$ cat config.mk
export PLATFORM = ihp-sg13g2
export DESIGN_NAME = temp_bcd_formatter
export DESIGN_NICKNAME = d
export VERILOG_FILES = /design/src/rtl/temp_bcd_pkg.sv /design/src/rtl/bcd_dd_step.sv /design/src/rtl/temp_bcd_formatter.sv
export SDC_FILE = /design/constraint.sdc
export NUM_CORES = 1
export LEC_CHECK = 0
export BUFFER_PORTS_ARGS = -buffer_cell sg13g2_buf_2
export CAP_MARGIN = 20
export CORE_MARGIN = 20
export CORE_UTILIZATION = 59
export DETAILED_ROUTE_END_ITERATION = 16
export PLACE_DENSITY = 0.82
export SKIP_CTS_REPAIR_TIMING = 1
export SYNTH_ARGS = -nofsm -noshare
export SYNTH_HDL_FRONTEND = slang
export SYNTH_SLANG_ARGS = --single-unit
$ cat constraint.sdc
create_clock -name clk -period 1.2 [get_ports clk]
set_input_delay 0.24 -clock clk [delete_from_list [all_inputs] [get_ports clk]]
set_output_delay 0.24 -clock clk [all_outputs]
set_load 0.01 [all_outputs]
$ cat src/rtl/temp_bcd_pkg.sv
// Shared definitions for the ADT7420 temperature-to-BCD formatter.
// Holds the conversion FSM state type, datapath widths, iteration counts,
// and a helper that builds the fractional-digit keep mask.
package temp_bcd_pkg;

   typedef enum logic [1:0] {
      IDLE = 2'd0,
      PREP = 2'd1,
      CONV = 2'd2,
      DONE = 2'd3
   } state_t;

   localparam int TEMP_W     = 13;
   localparam int INT_W      = 9;
   localparam int FRAC_W     = 14;
   localparam int INT_ITERS  = 9;
   localparam int FRAC_ITERS = 14;
   localparam int FRAC_SCALE = 625;

   localparam int INT_DIGITS  = 3;
   localparam int FRAC_DIGMAX = 4;

   // Keeps the top 'digits' BCD digits of the 4-digit fraction, zeroes the rest.
   function automatic logic [15:0] frac_digit_mask(input int digits);
      logic [15:0] m;
      m = '0;
      for (int d = 0; d < FRAC_DIGMAX; d++) begin
         if (d < digits) m[15-4*d -: 4] = 4'hF;
      end
      return m;
   endfunction

endpackage

$ cat src/rtl/bcd_dd_step.sv
// One combinational double-dabble iteration: every BCD digit >= 5 gets +3,
// then the whole digit vector shifts left by one with bit_in entering at bit 0.
// Ports:
//   bcd_in  [4*DIGITS-1:0]  current BCD digits
//   bit_in                  next binary bit (MSB-first)
//   bcd_out [4*DIGITS-1:0]  digits after correction and shift
module bcd_dd_step #(
   parameter int DIGITS = 3
) (
   input  logic [4*DIGITS-1:0] bcd_in,
   input  logic                bit_in,
   output logic [4*DIGITS-1:0] bcd_out
);

   logic [4*DIGITS-1:0] adj;

   always_comb begin
      adj = bcd_in;
      for (int d = 0; d < DIGITS; d++) begin
         if (bcd_in[4*d +: 4] >= 4'd5) adj[4*d +: 4] = bcd_in[4*d +: 4] + 4'd3;
      end
   end

   assign bcd_out = {adj[4*DIGITS-2:0], bit_in};

   // The top bit shifted out is always 0 when the value fits in DIGITS digits.
   logic unused_carry;
   assign unused_carry = adj[4*DIGITS-1];

endmodule

$ cat src/rtl/temp_bcd_formatter.sv
// Converts ADT7420 temperature words (13-bit two's complement in [15:3],
// 1/16 degC per LSB) to sign-magnitude BCD with a multi-cycle double-dabble.
// Fixed latency of 16 cycles from acceptance to bcd_valid; results hold
// until the next conversion completes.
//
// Optional feature macro: TEMP_BCD_OVERRUN_EN adds a sticky 'overrun' output
// set by any temp_valid that arrives while busy.
//
// Ports:
//   clk, rst_n   clock, async active-low reset
//   temp_valid   one-cycle strobe, temp_raw valid
//   temp_raw     ADT7420 register word, [2:0] ignored
//   busy         conversion in flight (PREP/CONV/DONE)
//   bcd_valid    one-cycle pulse with new digits
//   sign         1 = negative
//   int_bcd      hundreds/tens/ones
//   frac_bcd     tenths..ten-thousandths, FRAC_DIGITS kept
//   overrun      sticky drop flag (TEMP_BCD_OVERRUN_EN only)
//
// state | meaning
// IDLE  | waiting for temp_valid, captures temp_raw
// PREP  | derive sign/magnitude/int/frac binaries, clear shifters
// CONV  | 14 double-dabble iterations (integer stops after 9)
// DONE  | publish digits, pulse bcd_valid
module temp_bcd_formatter
   import temp_bcd_pkg::*;
#(
   parameter int FRAC_DIGITS = 4
) (
   input  logic        clk,
   input  logic        rst_n,
   input  logic        temp_valid,
   input  logic [15:0] temp_raw,
   output logic        busy,
   output logic        bcd_valid,
   output logic        sign,
   output logic [11:0] int_bcd,
   output logic [15:0] frac_bcd
`ifdef TEMP_BCD_OVERRUN_EN
   ,
   output logic        overrun
`endif
);

   localparam logic [15:0] FRAC_MASK = frac_digit_mask(FRAC_DIGITS);

   state_t state, state_nx;

   logic [TEMP_W-1:0]      t_cap;
   logic                   sign_r;
   logic [INT_W-1:0]       int_bin;
   logic [FRAC_W-1:0]      frac_bin;
   logic [4*INT_DIGITS-1:0] int_sr, int_nx;
   logic [4*FRAC_DIGMAX-1:0] frac_sr, frac_nx;
   logic [3:0]             iter;

   logic [TEMP_W:0]        t_ext;
   logic [TEMP_W:0]        mag;
   logic [FRAC_W-1:0]      frac_scaled;

   logic unused_raw_bits;
   logic unused_mag_msb;
   assign unused_raw_bits = ^temp_raw[2:0];

   // -4096 negates to 4096, which still fits in the 14-bit magnitude.
   assign t_ext       = {t_cap[TEMP_W-1], t_cap};
   assign mag         = t_cap[TEMP_W-1] ? (~t_ext + 14'd1) : t_ext;
   assign frac_scaled = 14'(mag[3:0]) * 14'(FRAC_SCALE);
   assign unused_mag_msb = mag[TEMP_W];

   bcd_dd_step #(.DIGITS(INT_DIGITS)) u_int_step (
      .bcd_in  (int_sr),
      .bit_in  (int_bin[INT_W-1]),
      .bcd_out (int_nx)
   );

   bcd_dd_step #(.DIGITS(FRAC_DIGMAX)) u_frac_step (
      .bcd_in  (frac_sr),
      .bit_in  (frac_bin[FRAC_W-1]),
      .bcd_out (frac_nx)
   );

   always_ff @(posedge clk or negedge rst_n) begin
      if (!rst_n) state <= IDLE;
      else        state <= state_nx;
   end

   always_comb begin
      state_nx = state;
      case (state)
         IDLE:    if (temp_valid) state_nx = PREP;
         PREP:    state_nx = CONV;
         CONV:    if (iter == 4'(FRAC_ITERS - 1)) state_nx = DONE;
         DONE:    state_nx = IDLE;
         default: state_nx = IDLE;
      endcase
   end

   always_comb begin
      busy = (state != IDLE);
   end

   always_ff @(posedge clk or negedge rst_n) begin
      if (!rst_n) begin
         t_cap     <= '0;
         sign_r    <= 1'b0;
         int_bin   <= '0;
         frac_bin  <= '0;
         int_sr    <= '0;
         frac_sr   <= '0;
         iter      <= '0;
         bcd_valid <= 1'b0;
         sign      <= 1'b0;
         int_bcd   <= '0;
         frac_bcd  <= '0;
      end else begin
         bcd_valid <= 1'b0;
         case (state)
            IDLE: begin
               if (temp_valid) t_cap <= temp_raw[15:3];
            end
            PREP: begin
               sign_r   <= t_cap[TEMP_W-1];
               int_bin  <= mag[12:4];
               frac_bin <= frac_scaled;
               int_sr   <= '0;
               frac_sr  <= '0;
               iter     <= '0;
            end
            CONV: begin
               iter     <= iter + 4'd1;
               frac_sr  <= frac_nx;
               frac_bin <= {frac_bin[FRAC_W-2:0], 1'b0};
               if (iter < 4'(INT_ITERS)) begin
                  int_sr  <= int_nx;
                  int_bin <= {int_bin[INT_W-2:0], 1'b0};
               end
            end
            DONE: begin
               sign      <= sign_r;
               int_bcd   <= int_sr;
               frac_bcd  <= frac_sr & FRAC_MASK;
               bcd_valid <= 1'b1;
            end
            default: ;
         endcase
      end
   end

`ifdef TEMP_BCD_OVERRUN_EN
   always_ff @(posedge clk or negedge rst_n) begin
      if (!rst_n)                 overrun <= 1'b0;
      else if (temp_valid && busy) overrun <= 1'b1;
   end
`endif

endmodule

## After elaboration in Yosys (flattened, before gate mapping)

Cells that the tools add are included.

| storage, ports and cells | value |
|---|---|
| register bits after elaboration | 101 |
| bits of input ports | 19 |
| logic and storage cells | 63 |

| operators by class | value |
|---|---|
| add/subtract/negate cells | 9 |
| multipliers | 1 |
| $lt $le $gt $ge | 8 |
| eq/ne operators | 7 |
| multiplexer cells | 19 |
| bitwise logic cells | 1 |
| reduce and logical (&&, ||, !) cells | 6 |

Operator list:

| kind | count |
|---|---|
| 16-bit one-hot mux with 2 select lines | 1 |
| 4-bit by 3-bit >= comparator with 1-bit output (second input constant) | 7 |
| 14-bit one-hot mux with 2 select lines | 1 |
| 12-bit one-hot mux with 2 select lines | 1 |
| 4-bit by 2-bit adder with 4-bit output (second input constant) | 5 |
| 4-bit 2-to-1 mux | 5 |
| 9-bit one-hot mux with 2 select lines | 1 |
| 4-bit by 10-bit multiplier with 14-bit output (second input constant) | 1 |
| 13-bit by 1-bit adder with 13-bit output (second input constant) | 1 |
| 13-bit 2-to-1 mux | 1 |
| 13-bit inverter | 1 |
| 12-bit 2-to-1 mux | 1 |
| 9-bit 2-to-1 mux | 1 |
| 2-bit one-hot mux with 4 select lines | 1 |
| 4-bit one-hot mux with 2 select lines | 1 |
| 3-bit by 2-bit adder with 3-bit output (second input constant) | 2 |
| 3-bit 2-to-1 mux | 2 |
| 2-bit inequality test (second input constant) | 3 |
| 2-bit AND reduction | 3 |
| 4-bit by 1-bit adder with 4-bit output (second input constant) | 1 |
| 2-bit equality test (second input constant) | 2 |
| 4-bit equality test (second input constant) | 1 |
| 4-bit < comparator (second input constant) | 1 |
| 2-bit 2-to-1 mux | 2 |
| other kinds (4) | 5 |

## Logic depth before layout (Yosys ltp)

Gate-level depths: netlist (run 1).

| logic depth | value |
|---|---|
| word-level depth | 5 |
| depth in mapped cells | 7 |

## By module

A second synthesis (run 1) with hierarchy kept.

| second synthesis, totals | value |
|---|---|
| cells, all modules | 578 |
| area total of the unflattened synthesis | 9,887.7 sq um |

By module, submodules not included:

| module | times used | cells each | area each (sq um) | sequential area each (sq um) |
|---|---|---|---|---|
| temp_bcd_formatter | 1 | 493 | 9,085.7 | 4,947.9 |
| bcd_dd_step at u_frac_step | 1 | 49 | 459.0 | 0.0 |
| bcd_dd_step at u_int_step | 1 | 36 | 342.9 | 0.0 |

## Least setup slack after synthesis (run 1)

Ideal clock, no wire load.

| path | value |
|---|---|
| path kind | register -> register |
| start | register t_cap[2] |
| end | register int_bin[7] |
| library setup time | 0.126 ns |
| arrival time | 0.892 ns |
| data required time | 1.074 ns |
| slack | 0.182 ns |
| cell stages (with the launch flop) | 7 |
| path buffers | 1 |
| clock period less this slack | 1.018 ns |
| cell sequence | dfrbpq_1 > buf_16 > nor4_2 > nand3_1 > o21ai_1 > xor2_1 > o21ai_1 |

| between the ends | value |
|---|---|
| word-level cells in the longest chain between the ends | 4 |

RTL lines:

| element | line | text |
|---|---|---|
| start: declaration | temp_bcd_formatter.sv:49 | `logic [TEMP_W-1:0] t_cap;` |
| start signal: assignment | temp_bcd_formatter.sv:120 | `if (temp_valid) t_cap <= temp_raw[15:3];` |
| 13-bit inverter | temp_bcd_formatter.sv:67 | `assign mag = t_cap[TEMP_W-1] ? (~t_ext + 14'd1) : t_ext;` |
| 13-bit by 1-bit adder with 13-bit output | temp_bcd_formatter.sv:67 |  |
| 13-bit 2-to-1 mux | temp_bcd_formatter.sv:67 |  |
| 9-bit one-hot mux with 2 select lines | temp_bcd_formatter.sv:118 | `case (state)` |
| end signal: assignment | temp_bcd_formatter.sv:124 | `int_bin <= mag[12:4];` |
| end signal: assignment | temp_bcd_formatter.sv:136 | `int_bin <= {int_bin[INT_W-2:0], 1'b0};` |
| end: declaration | temp_bcd_formatter.sv:51 | `logic [INT_W-1:0] int_bin;` |

Every way passes these cells.
A chain may end at the register's enable or synchronous reset.

## Worst setup path in the final report (run 1)

| path | value |
|---|---|
| start | register iter[1] |
| end | register int_sr[7] |

| between the ends | value |
|---|---|
| word-level cells in the longest chain between the ends | 3 |

RTL lines:

| element | line | text |
|---|---|---|
| start: declaration | temp_bcd_formatter.sv:55 | `logic [3:0] iter;` |
| start signal: assignment | temp_bcd_formatter.sv:131 | `iter <= iter + 4'd1;` |
| 4-bit < comparator | temp_bcd_formatter.sv:134 | `if (iter < 4'(INT_ITERS)) begin` |
| 2-bit inequality test (no source line) | n/a |  |
| 2-bit AND reduction (no source line) | n/a |  |
| end signal: assignment | temp_bcd_formatter.sv:135 | `int_sr <= int_nx;` |
| end: declaration | temp_bcd_formatter.sv:53 | `logic [4*INT_DIGITS-1:0] int_sr, int_nx;` |

Every way passes these cells.

==> results.md, run 1 <==
* # clock sinks at 101
* CTS Buf Count at 17
* Area of the die at 0.0283 mm^2
* Slowest CP cell: dfrbpq_1
* Dominant synthesized flop cell: dfrbpq_1
* Largest net degree at the start of global routing at 17
* Most instantiated library cell after synthesis: dfrbpq_1
* Critical path depth in cells at 6
* Critical Path RT at 1.41 ns
* Max Fclk at 0.866 GHz
* Worst setup EP type: flip-flop
* Worst EP arrival at 1.36 ns
* Clock latency on the worst-skew pair at 0.34 ns
* ANT cells at 0
* Setup TNS at 0 ns
* Dpl hpwl at 12300 um
* Taps Inserted at 0
* Clk root buf: buf_4
* Mapped Area at 0.00968 mm^2
* # nets final at 695
* Worst R2R Setup Slack at 0.05 ns
* Die X at 168 um
* Wl on Metal2 at 8790 um
* Fin crit share at 0.962
* Failing checks: fanout limit
* Sequential element share of the synthesized area at 0.511
* Max stage delay on crit path at 0.24 ns
* Pre-CTS WS at 0.0585 ns
* RR Startpoint: iter[1]$_DFFE_PN0P_
* First-pass GRT wire length at 25900 um
* Syn Area/Cell at 16.8 um^2
* RSZ-0062 raised after global routing: false
* Worst hold stages at 2
* H-tree depth at 4
* Main area contributors after synthesis: dfrbpq_1 (51%), mux2_1 (8.6%), o21ai_1 (8.6%), a21oi_1 (4.5%), buf_1 (2.9%)
* Max-cap violations at 0
* HP Class: in2reg
* Commonest cells post-synth: dfrbpq_1 (101), o21ai_1 (92), a21oi_1 (48)
* Post-route ant nets at 0
* Synthesized instance count at 575
* WP buf/inv at 1
* # setup viols final at 0
* Max-slew violation count at 0
* Share of the synthesized area in the top cell type at 0.511
* Total GRT Usage at 0.0766
* Routed vias/inst at 6.39
* Initial antenna violation count at 0
* Wire per inst at 23.2 um
* Hold path startpoint: temp_raw[7]
* Layout cell share with drive strength beyond 1 at 0.126
* Area Overhead vs Synth at 12.1%
* Drt pass-1 iters at 5
* Port Buffers at 46
* Synth area leader: dfrbpq_1
* CP most frequent cell: o21ai_1
* Status: complete, but fails checks
* Crit path launch type: flip-flop
* Final Hold Fails at 0
* Yosys warning total at 1
* Row cnt at 33
* CTS tree: built
* Critical path's top delay family: simple AND/OR/NAND/NOR gates
* Worst relative slew slack at 0.907
* Vias in the first global route at 4204
* Worst-margin pin slew at 0.234 ns
* Crit Path Category: reg2reg
* Cell variety after synth at 31
* Leakage at 388 nW
* Core ar. at 0.0159 mm^2
* CP Cell Sequence: or3_1, a21o_1, buf_1, nor3_1, o21ai_1, o21ai_1
* CP Max Fanout at 8
* Final worst slack at 0.0459 ns
* Max-fanout violation count at 1
* DRC violations left at 0
* GPL Wtd Cong at 0.504
* Synthesized Nets at 594
* R2R depth at 6
* Clock Tree Buf Depth at 2
* Clk pin slew, worst setup/hold paths at 0.04 ns
* Post-layout minimum cycle time at 1.15 ns
* Via count at 4379
* # IOs at 50
* Metal3 routed WL at 6480 um
* Peak supply drop at 9.30 mV
* Critical path origin: iter[1]$_DFFE_PN0P_
* DR iter-0 viols at 263
* Pwr/cell area at 1230 mW/mm^2
* Final Skew at 0.00413 ns
* Initial Utilization at 0.608
* WL Metal4 at 622 um
* Chip height at 168 um
* Fillers at 739
* #FFs+latches synth at 101
* Final WL at 15900 um
* Global route total overflow at 0
==> cell families after synthesis <==
family,count (synthesis),synth area share
multiplexers,46,0.0862
AO/OA/AOI/OAI,174,0.172
XOR/XNOR,20,0.0300
flip-flops,101,0.511
buffers and inverters,78,0.0620
AND/OR/NAND/NOR,156,0.139
==> flip-flops by register name, summed over array words and instances, names as in the netlist <==
signal	count
int_sr	12
t_cap	13
state	2
int_bin	9
int_bcd	12
iter	4
frac_sr	16
sign_r	1
sign	1
bcd_valid	1
frac_bin	14
frac_bcd	16
==> power by group <==
| group | internal [W] | switching [W] | total (W) |
|---|---|---|---|
| Sequential | 0.00631 | 0.000711 | 0.00702 |
| Combinational | 0.00212 | 0.00239 | 0.00451 |
| Clock | 0.00103 | 0.000810 | 0.00184 |
| Total | 0.00946 | 0.00391 | 0.0134 |
==> metal layers <==
layer	GRT usage	share of wire	vias up
Metal4	0.00177	0.039	3
Metal3	0.112	0.41	138
Metal2	0.204	0.55	1960
Metal5	0	0.00088	-
Metal1	-	-	2278
==> area by class of cell <==
cell class              count  area (um^2)  area share
clock buffers              17          392      0.0361
repair buffers            138         1190       0.110
inverters                  22          122      0.0112
multi-input cells         396         4140       0.381
clock inverters            11         59.9     0.00552
flip-flops and latches    101         4950       0.456
==> final timing paths <==
kind | to
worst max-delay path | int_sr[7]$_DFFE_PN0P_
min in group asynchronous | int_bcd[7]$_DFFE_PN0P_
worst max register to register | int_sr[7]$_DFFE_PN0P_
worst min-delay path | t_cap[4]$_DFFE_PN0P_
max in group asynchronous | frac_bcd[1]$_DFFE_PN0P_
worst min register to register | frac_bin[0]$_DFFE_PN0P_
==> stage by stage <==
step / cells / cell area (um^2) / utilization / total power [W] / hold WS [ns]
6_report: 685 / 10900 / 0.681 / 0.0134 / 0.0917
5_1_grt: 685 / 10900 / 0.681 / 0.0141 / 0.0616
4_1_cts: 682 / 10800 / 0.679 / 0.0134 / 0.0731
3_5_place_dp: 654 / 10400 / 0.651 / 0.0115 / 0.277
3_3_place_gp: 654 / 10400 / 0.651 / 0.0113 / 0.275
2_1_floorplan: 575 / 9680 / - / 0.0102 / 0.260
==> placed cells by master (no fill, tap or decap), drive strengths merged, types with 11 or more instances in the layout <==
master | synthesis | layout
nand2b | 16 | 16
o21ai | 92 | 92
dfrbpq | 101 | 101
inv | 22 | 33
nor2 | 31 | 31
nand2 | 35 | 35
a21oi | 48 | 48
buf | 56 | 155
nor2b | 20 | 20
mux2 | 46 | 46
nand3 | 18 | 18
xor2 | 15 | 15
a22oi | 24 | 24
and2 | 11 | 11
Power figures use the tool's default switching activity.
==> run 2, diff against run 1 <==
--- a/config.mk
+++ b/config.mk
@@ -7,11 +7,13 @@
 export LEC_CHECK = 0
 export BUFFER_PORTS_ARGS = -buffer_cell sg13g2_buf_2
 export CAP_MARGIN = 20
-export CORE_MARGIN = 20
+export CORE_MARGIN = 25
 export CORE_UTILIZATION = 59
 export DETAILED_ROUTE_END_ITERATION = 16
 export PLACE_DENSITY = 0.82
+export SETUP_SLACK_MARGIN = 0.4
 export SKIP_CTS_REPAIR_TIMING = 1
+export SLEW_MARGIN = 20
 export SYNTH_ARGS = -nofsm -noshare
 export SYNTH_HDL_FRONTEND = slang
 export SYNTH_SLANG_ARGS = --single-unit
==> results.md, run 2 (same netlist as run 1, synthesis figures left out) <==
* CP Max Fanout at 6 (was 8)
* Worst-margin pin slew at 0.269 ns (was 0.234 ns)
* Max-slew violation count at 0 (unchanged)
* Final WL at 20300 um (was 15900 um)
* Most common cell after layout, fill and taps aside: buf_1 (was dfrbpq_1)
* Initial antenna violation count at 0 (unchanged)
* Total power at 0.0158 W (was 0.0134 W)
* Core ar. at 0.0159 mm^2 (about the same)
* Area Overhead vs Synth at 30.9% (was 12.1%)
* Leakage at 326 nW (was 388 nW)
* GR peak layer: Metal2 (unchanged)
* Critical Path RT at 0.96 ns (was 1.41 ns)
* Fin crit share at 0.912 (was 0.962)
* DRC violations left at 0 (unchanged)
* Crit path launch type: flip-flop (unchanged)
* # clock sinks at 101 (unchanged)
* WHS at 0.0925 ns (was 0.0917 ns)
* Worst setup EP type: output pin (was flip-flop)
* CTS Buf Count at 17 (unchanged)
* RSZ-0062 raised after global routing: true (was false)
* Final Skew at 0.00784 ns (was 0.00413 ns)
* Global route total overflow at 0 (unchanged)
* CP most frequent cell: buf_8 (was o21ai_1)
* Final Hold Fails at 0 (unchanged)
* # setup viols final at 0 (unchanged)
* Chip height at 178 um (was 168 um)
* GPL Wtd Cong at 0.492 (was 0.504)
* Failing checks: fanout limit (unchanged)
* # nets final at 771 (was 695)
* CTS tree: built (unchanged)
* Max Fclk at 0.914 GHz (was 0.866 GHz)
* Routed vias/inst at 6.53 (was 6.39)
* Max-cap violations at 0 (unchanged)
* Post-route ant nets at 0 (unchanged)
* Die X at 178 um (was 168 um)
* Vias in the first global route at 4246 (was 4204)
* Clock Tree Buf Depth at 2 (unchanged)
* Peak supply drop at 18.7 mV (was 9.30 mV)
* Metal4 usage at 0.000720 (was 0.00177)
* ANT cells at 0 (unchanged)
* Largest net degree at the start of global routing at 17 (unchanged)
* Max stage delay on crit path at 0.22 ns (was 0.24 ns)
* CP Cell Sequence: nor2_2, buf_8, inv_4, buf_8 (was or3_1, a21o_1, buf_1, nor3_1, o21ai_1, o21ai_1)
* HP Class: in2reg (unchanged)
* Clk pin slew, worst setup/hold paths at 0.04 ns (about the same)
* Row cnt at 33 (unchanged)
* Drt pass-1 iters at 6 (was 5)
* Initial Utilization at 0.610 (was 0.608)
* Metal3 Use GR at 0.106 (was 0.112)
* DR iter-0 viols at 420 (was 263)
* H-tree depth at 4 (unchanged)
* Port Buffers at 46 (unchanged)
* First-pass GRT wire length at 26000 um (was 25900 um)
* Taps Inserted at 0 (unchanged)
* Largest registers: frac_bcd x16, frac_sr x16, frac_bin x14 (unchanged)
* Pwr/cell area at 1250 mW/mm^2 (was 1230 mW/mm^2)
* Worst relative slew slack at 0.893 (was 0.907)
* Layout cell share with drive strength beyond 1 at 0.288 (was 0.126)
* Crit Path Category: reg2out (was reg2reg)
* Via count at 4986 (was 4379)
* Commonest cells after routing, fill and taps aside: buf_1 (96), o21ai_1 (92), dfrbpq_1 (67), buf_8 (63), buf_2 (59) (was dfrbpq_1 (101), o21ai_1 (92), buf_1 (73), buf_2 (60), a21oi_1 (48))
* Status: complete, but fails checks (unchanged)
* Dpl hpwl at 12400 um (was 12300 um)
* Total GRT Usage at 0.0700 (was 0.0766)
* Area of the die at 0.0317 mm^2 (was 0.0283 mm^2)
* # IOs at 50 (unchanged)
* Max-fanout violation count at 1 (unchanged)
* Clock latency on the worst-skew pair at 0.34 ns (about the same)
* Slowest CP cell: dfrbpq_2 (was dfrbpq_1)
* Clk root buf: buf_4 (unchanged)
* Final Core Density at 0.799 (was 0.681)
* Metal2 usage at 0.183 (was 0.204)
* Wire per inst at 26.6 um (was 23.2 um)
* Worst EP arrival at 0.85 ns (was 1.36 ns)
* Post-layout minimum cycle time at 1.09 ns (was 1.15 ns)
==> run 2: cell types whose count changed in the layout (fill, tap and decap cells not counted), moves of 6 or more <==
cell / before / now
buf_8: 21 / 63
dfrbpq_1: 101 / 67
dfrbpq_2: 0 / 34
buf_1: 73 / 96
a21oi_1: 48 / 37
a21oi_2: 0 / 11
buf_4: 1 / 9
nand2_1: 34 / 27
nand2_2: 1 / 8
buf_16: 0 / 6
nor2b_1: 20 / 14
nor2b_2: 0 / 6
nor3_1: 8 / 2
nor3_2: 0 / 6
==> run 2: worst max-delay path, delay by kind of cell (launching register included) <==
family                 cells  cell delay, ns
DFF                        1            0.22
buffers and inverters      3            0.20
and+or+nand+nor            1            0.11
==> run 2: path summary, 6_finish.rpt <==
path	start	endpoint	slack, ns	cells after the start
min reg2reg	int_bcd[11]$_DFFE_PN0P_	int_bcd[11]$_DFFE_PN0P_	0.28	2
max reg2reg	state[1]$_DFFE_PN0P_	int_sr[1]$_DFFE_PN0P_	0.15	6
max in group asynchronous	rst_n	t_cap[1]$_DFFE_PN0P_	0.66	3
min	temp_raw[10]	t_cap[7]$_DFFE_PN0P_	0.09	2
min in group asynchronous	rst_n	int_bin[6]$_DFFE_PN0P_	0.15	1
max	state[1]$_DFFE_PN0P_	busy	0.11	4
==> run 2: metal layers <==
layer | wire length [um] | vias to the layer above | part of all wire
Metal1 | - | 2430 | -
Metal2 | 11000 | 2304 | 0.54
Metal3 | 7870 | 248 | 0.39
Metal4 | 1370 | 4 | 0.067
Metal5 | 24 | - | 0.0012
==> run 2: layout make-up <==
type | instances | area [um^2]
sequential | 101 | 5010
multi-input combinational | 396 | 4350
fill | 559 | 3200
timing repair buffer | 214 | 2710
clock buffer | 19 | 406
inverter | 22 | 136
clock inverter | 11 | 59.9
==> run 2: per-stage QoR <==
| stage | instance area (um^2) | cells | setup slack (ns) | setup TNS, ns |
|---|---|---|---|---|
| after global routing | 12700 | 763 | 0.0538 | 0 |
| after floorplan | 10000 | 575 | 0.241 | 0 |
| after detailed placement | 10400 | 650 | 0.0756 | 0 |
| final | 12700 | 763 | 0.106 | 0 |
| after global placement | 10400 | 650 | 0.133 | 0 |
| after CTS | 10900 | 680 | -0.0739 | -0.0739 |
==> run 2: power breakdown <==
group          internal, W  switching [W]
combinational      0.00363        0.00310
sequential         0.00639       0.000780
clock              0.00105       0.000850
==> run 3, diff against run 2 <==
--- a/config.mk
+++ b/config.mk
@@ -5,15 +5,17 @@
 export SDC_FILE = /design/constraint.sdc
 export NUM_CORES = 1
 export LEC_CHECK = 0
+export ABC_AREA = 1
 export BUFFER_PORTS_ARGS = -buffer_cell sg13g2_buf_2
 export CAP_MARGIN = 20
 export CORE_MARGIN = 25
-export CORE_UTILIZATION = 59
+export CORE_UTILIZATION = 58
 export DETAILED_ROUTE_END_ITERATION = 16
-export PLACE_DENSITY = 0.82
+export PLACE_DENSITY = 0.81
 export SETUP_SLACK_MARGIN = 0.4
 export SKIP_CTS_REPAIR_TIMING = 1
 export SLEW_MARGIN = 20
 export SYNTH_ARGS = -nofsm -noshare
 export SYNTH_HDL_FRONTEND = slang
 export SYNTH_SLANG_ARGS = --single-unit
+export TNS_END_PERCENT = 100
==> results.md, run 3 <==
* Worst EP arrival at 1.46 ns (was 0.85 ns)
* Chip height at 172 um (was 178 um)
* Core ar. at 0.0142 mm^2 (was 0.0159 mm^2)
* Synth area leader: dfrbpq_1 (unchanged)
* GPL Wtd Cong at 0.529 (was 0.492)
* #FFs+latches synth at 101 (unchanged)
* Critical Path RT at 1.42 ns (was 0.96 ns)
* Via count at 4433 (was 4986)
* Most common cell after layout, fill and taps aside: o21ai_1 (was buf_1)
* Peak supply drop at 24.5 mV (was 18.7 mV)
* Die X at 172 um (was 178 um)
* Final Hold Fails at 0 (unchanged)
* Wire per inst at 26.0 um (was 26.6 um)
* Commonest cells post-synth: dfrbpq_1 (101), nand2_1 (93), o21ai_1 (87) (was dfrbpq_1 (101), o21ai_1 (92), a21oi_1 (48))
* Cell variety after synth at 28 (was 31)
* Share of the synthesized area in the top cell type at 0.576 (was 0.511)
* WP buf/inv at 0 (was 3)
* Main area contributors after synthesis: dfrbpq_1 (58%), o21ai_1 (9.2%), nand2_1 (7.9%), nor2_1 (3.6%), inv_1 (3.4%) (was dfrbpq_1 (51%), mux2_1 (8.6%), o21ai_1 (8.6%), a21oi_1 (4.5%), buf_1 (2.9%))
* WHS at 0.0649 ns (was 0.0925 ns)
* Worst-margin pin slew at 0.256 ns (was 0.269 ns)
* CTS tree: built (unchanged)
* Fin cells at 709 (was 763)
* Clock Tree Buf Depth at 2 (unchanged)
* Port Buffers at 46 (unchanged)
* Power share of the sequential group at 0.470 (was 0.454)
* RSZ-0062 raised after global routing: true (unchanged)
* # clock sinks at 101 (unchanged)
* Largest registers: frac_bcd x16, frac_sr x16, frac_bin x14 (unchanged)
* Final Skew at 0.00639 ns (was 0.00784 ns)
* WL Metal4 at 1300 um (was 1370 um)
* CP Max Fanout at 3 (was 6)
* Fin crit share at 1.04 (was 0.912)
* Worst relative slew slack at 0.898 (was 0.893)
* Critical path depth in cells at 6 (was 4)
* Mapped Area at 0.00859 mm^2 (was 0.00968 mm^2)
* Max-fanout violation count at 1 (unchanged)
* R2R depth at 6 (unchanged)
* CTS Buf Count at 17 (unchanged)
* Switching portion of total power at 0.306 (was 0.299)
* CP Cell Sequence: nor2_2, nand4_1, nor4_2, nand4_1, nand3b_1, a21oi_1 (was nor2_2, buf_8, inv_4, buf_8)
* Initial antenna violation count at 0 (unchanged)
* Routed vias/inst at 6.25 (was 6.53)
* Clock power share at 0.128 (was 0.120)
* Fillers at 481 (was 559)
* Worst setup EP type: flip-flop (was output pin)
* Synthesized Nets at 540 (was 594)
* Synthesized instance count at 521 (was 575)
* Wl on Metal2 at 10200 um (was 11000 um)
* Post-route ant nets at 0 (unchanged)
* Dominant synthesized flop cell: dfrbpq_1 (unchanged)
* Pre-CTS WS at -0.0234 ns (was 0.0756 ns)
* # nets final at 715 (was 771)
* Vias in the first global route at 3798 (was 4246)
* HP Class: in2reg (unchanged)
* Cell Int Power at 0.0105 W (was 0.0111 W)
* Total power at 0.0152 W (was 0.0158 W)
* Dpl hpwl at 11100 um (was 12400 um)
* Crit Path Category: reg2reg (was reg2out)
* Max-cap violations at 0 (unchanged)
* H-tree depth at 4 (unchanged)
* ANT cells at 0 (unchanged)
* Taps Inserted at 0 (unchanged)
* Max stage delay on crit path at 0.24 ns (was 0.22 ns)
* DR iter-0 viols at 422 (was 420)
* Max-slew violation count at 0 (unchanged)
* Setup TNS at -0.181 ns (was 0 ns)
* Commonest cells after routing, fill and taps aside: o21ai_1 (87), buf_1 (78), dfrbpq_1 (76), nand2_1 (68) (was buf_1 (96), o21ai_1 (92), dfrbpq_1 (67), buf_8 (63), buf_2 (59))
* Clock latency on the worst-skew pair at 0.34 ns (about the same)
* First-pass GRT wire length at 23100 um (was 26000 um)
* # IOs at 50 (unchanged)
* Global route total overflow at 0 (unchanged)
* Post-layout minimum cycle time at 1.24 ns (was 1.09 ns)
* Metal3 routed WL at 6960 um (was 7870 um)
* Total GRT Usage at 0.0677 (was 0.0700)
* Clk pin slew, worst setup/hold paths at 0.04 ns (about the same)
* Status: complete, but fails checks (unchanged)
* P_sw at 0.00463 W (was 0.00473 W)
* Final WL at 18400 um (was 20300 um)
* Slowest CP cell: dfrbpq_2 (unchanged)
* Layout cell share with drive strength beyond 1 at 0.313 (was 0.288)
* Failing checks: fanout limit, setup timing (was fanout limit)
* Most instantiated library cell after synthesis: dfrbpq_1 (unchanged)
* Placed Instances at 606 (was 650)
* Worst hold stages at 3 (was 2)
* Leakage at 291 nW (was 326 nW)
* Largest net degree at the start of global routing at 17 (unchanged)
* Yosys warning total at 1 (unchanged)
* Critical path's top delay family: simple AND/OR/NAND/NOR gates (was flip-flops)
* Final worst slack at -0.0423 ns (was 0.106 ns)
* Pwr/cell area at 1340 mW/mm^2 (was 1250 mW/mm^2)
* DRC violations left at 0 (unchanged)
* Initial Utilization at 0.606 (was 0.610)
* Area of the die at 0.0295 mm^2 (was 0.0317 mm^2)
* Max Fclk at 0.805 GHz (was 0.914 GHz)
* Drt pass-1 iters at 4 (was 6)
* Syn Area/Cell at 16.5 um^2 (was 16.8 um^2)
* Crit path launch type: flip-flop (unchanged)
* Area Overhead vs Synth at 32.0% (was 30.9%)
* Sequential element share of the synthesized area at 0.576 (was 0.511)
* Combinational power share at 0.402 (was 0.426)
* # setup viols final at 6 (was 0)
* Row cnt at 31 (was 33)
* Clk root buf: buf_4 (unchanged)
* CP most frequent cell: nand4_1 (was buf_8)
[run 3: cell count changes in the layout (fill, tap and decap cells not counted), moves of 12 or more]
cell	change
mux2_1	-41
nor2_2	+17
nor2b_1	-12
a21oi_1	-15
xor2_1	-15
nand2_1	+41
inv_1	+28
nand2b_1	-14
buf_1	-18
nand2_2	+19
[run 3: worst min-delay path, delay by kind of cell]
| family | cells | cell delay [ns] |
|---|---|---|
| buf+inv | 1 | 0.06 |
| simple gates | 1 | 0.05 |
| compound gates | 1 | 0.03 |
[run 3: final cells by class]
class | instances | area (um^2) | area share
clock buffers | 21 | 421 | 0.0371
clock inverters | 11 | 59.9 | 0.00528
inverters | 62 | 443 | 0.0390
multi-input cells | 335 | 3210 | 0.283
flip-flops and latches | 101 | 4990 | 0.440
repair buffers | 179 | 2220 | 0.195
[run 3: worst paths after layout]
path	from	to	slack (ns)
worst max-delay path	t_cap[1]$_DFFE_PN0P_	int_bin[8]$_DFFE_PN0P_	-0.04
worst min-delay path	temp_raw[8]	t_cap[5]$_DFFE_PN0P_	0.06
worst max register to register	t_cap[1]$_DFFE_PN0P_	int_bin[8]$_DFFE_PN0P_	-0.04
worst min register to register	frac_sr[10]$_DFFE_PN0P_	frac_sr[10]$_DFFE_PN0P_	0.29
max in group asynchronous	rst_n	frac_sr[10]$_DFFE_PN0P_	0.62
min in group asynchronous	rst_n	frac_bin[10]$_DFFE_PN0P_	0.23
[run 3: power by group through the flow]
stage	logic [W]	registers, W	clock network (W)
global route	0.00663	0.00719	0.00210
finish	0.00609	0.00712	0.00194
CTS	0.00390	0.00695	0.00193
detailed placement	0.00387	0.00700	0
floorplan	0.00291	0.00695	0
global placement	0.00369	0.00695	0
[run 3: per-stage QoR]
stage	area [um^2]	utilization
2_1_floorplan	8730	-
3_3_place_gp	9290	0.656
3_5_place_dp	9290	0.656
4_1_cts	9770	0.689
5_1_grt	11300	0.800
6_report	11300	0.800
[run 3: logic make-up (layout without fill, tap and decap cells)]
logic type | count (synthesis) | count (layout) | share of synthesized area
AO/OA/AOI/OAI | 141 | 141 | 0.154
XOR/XNOR | 14 | 14 | 0.0237
buffers and inverters | 85 | 273 | 0.0748
flip-flops | 101 | 101 | 0.576
multiplexers | 5 | 5 | 0.0106
AND/OR/NAND/NOR | 175 | 175 | 0.161
[run 3: per-layer routing]
metal,GRT usage,share of wire,vias to the layer above
Metal5,0,0,-
Metal4,0.00263,0.071,0
Metal3,0.102,0.38,222
Metal2,0.175,0.55,2044
Metal1,-,-,2167
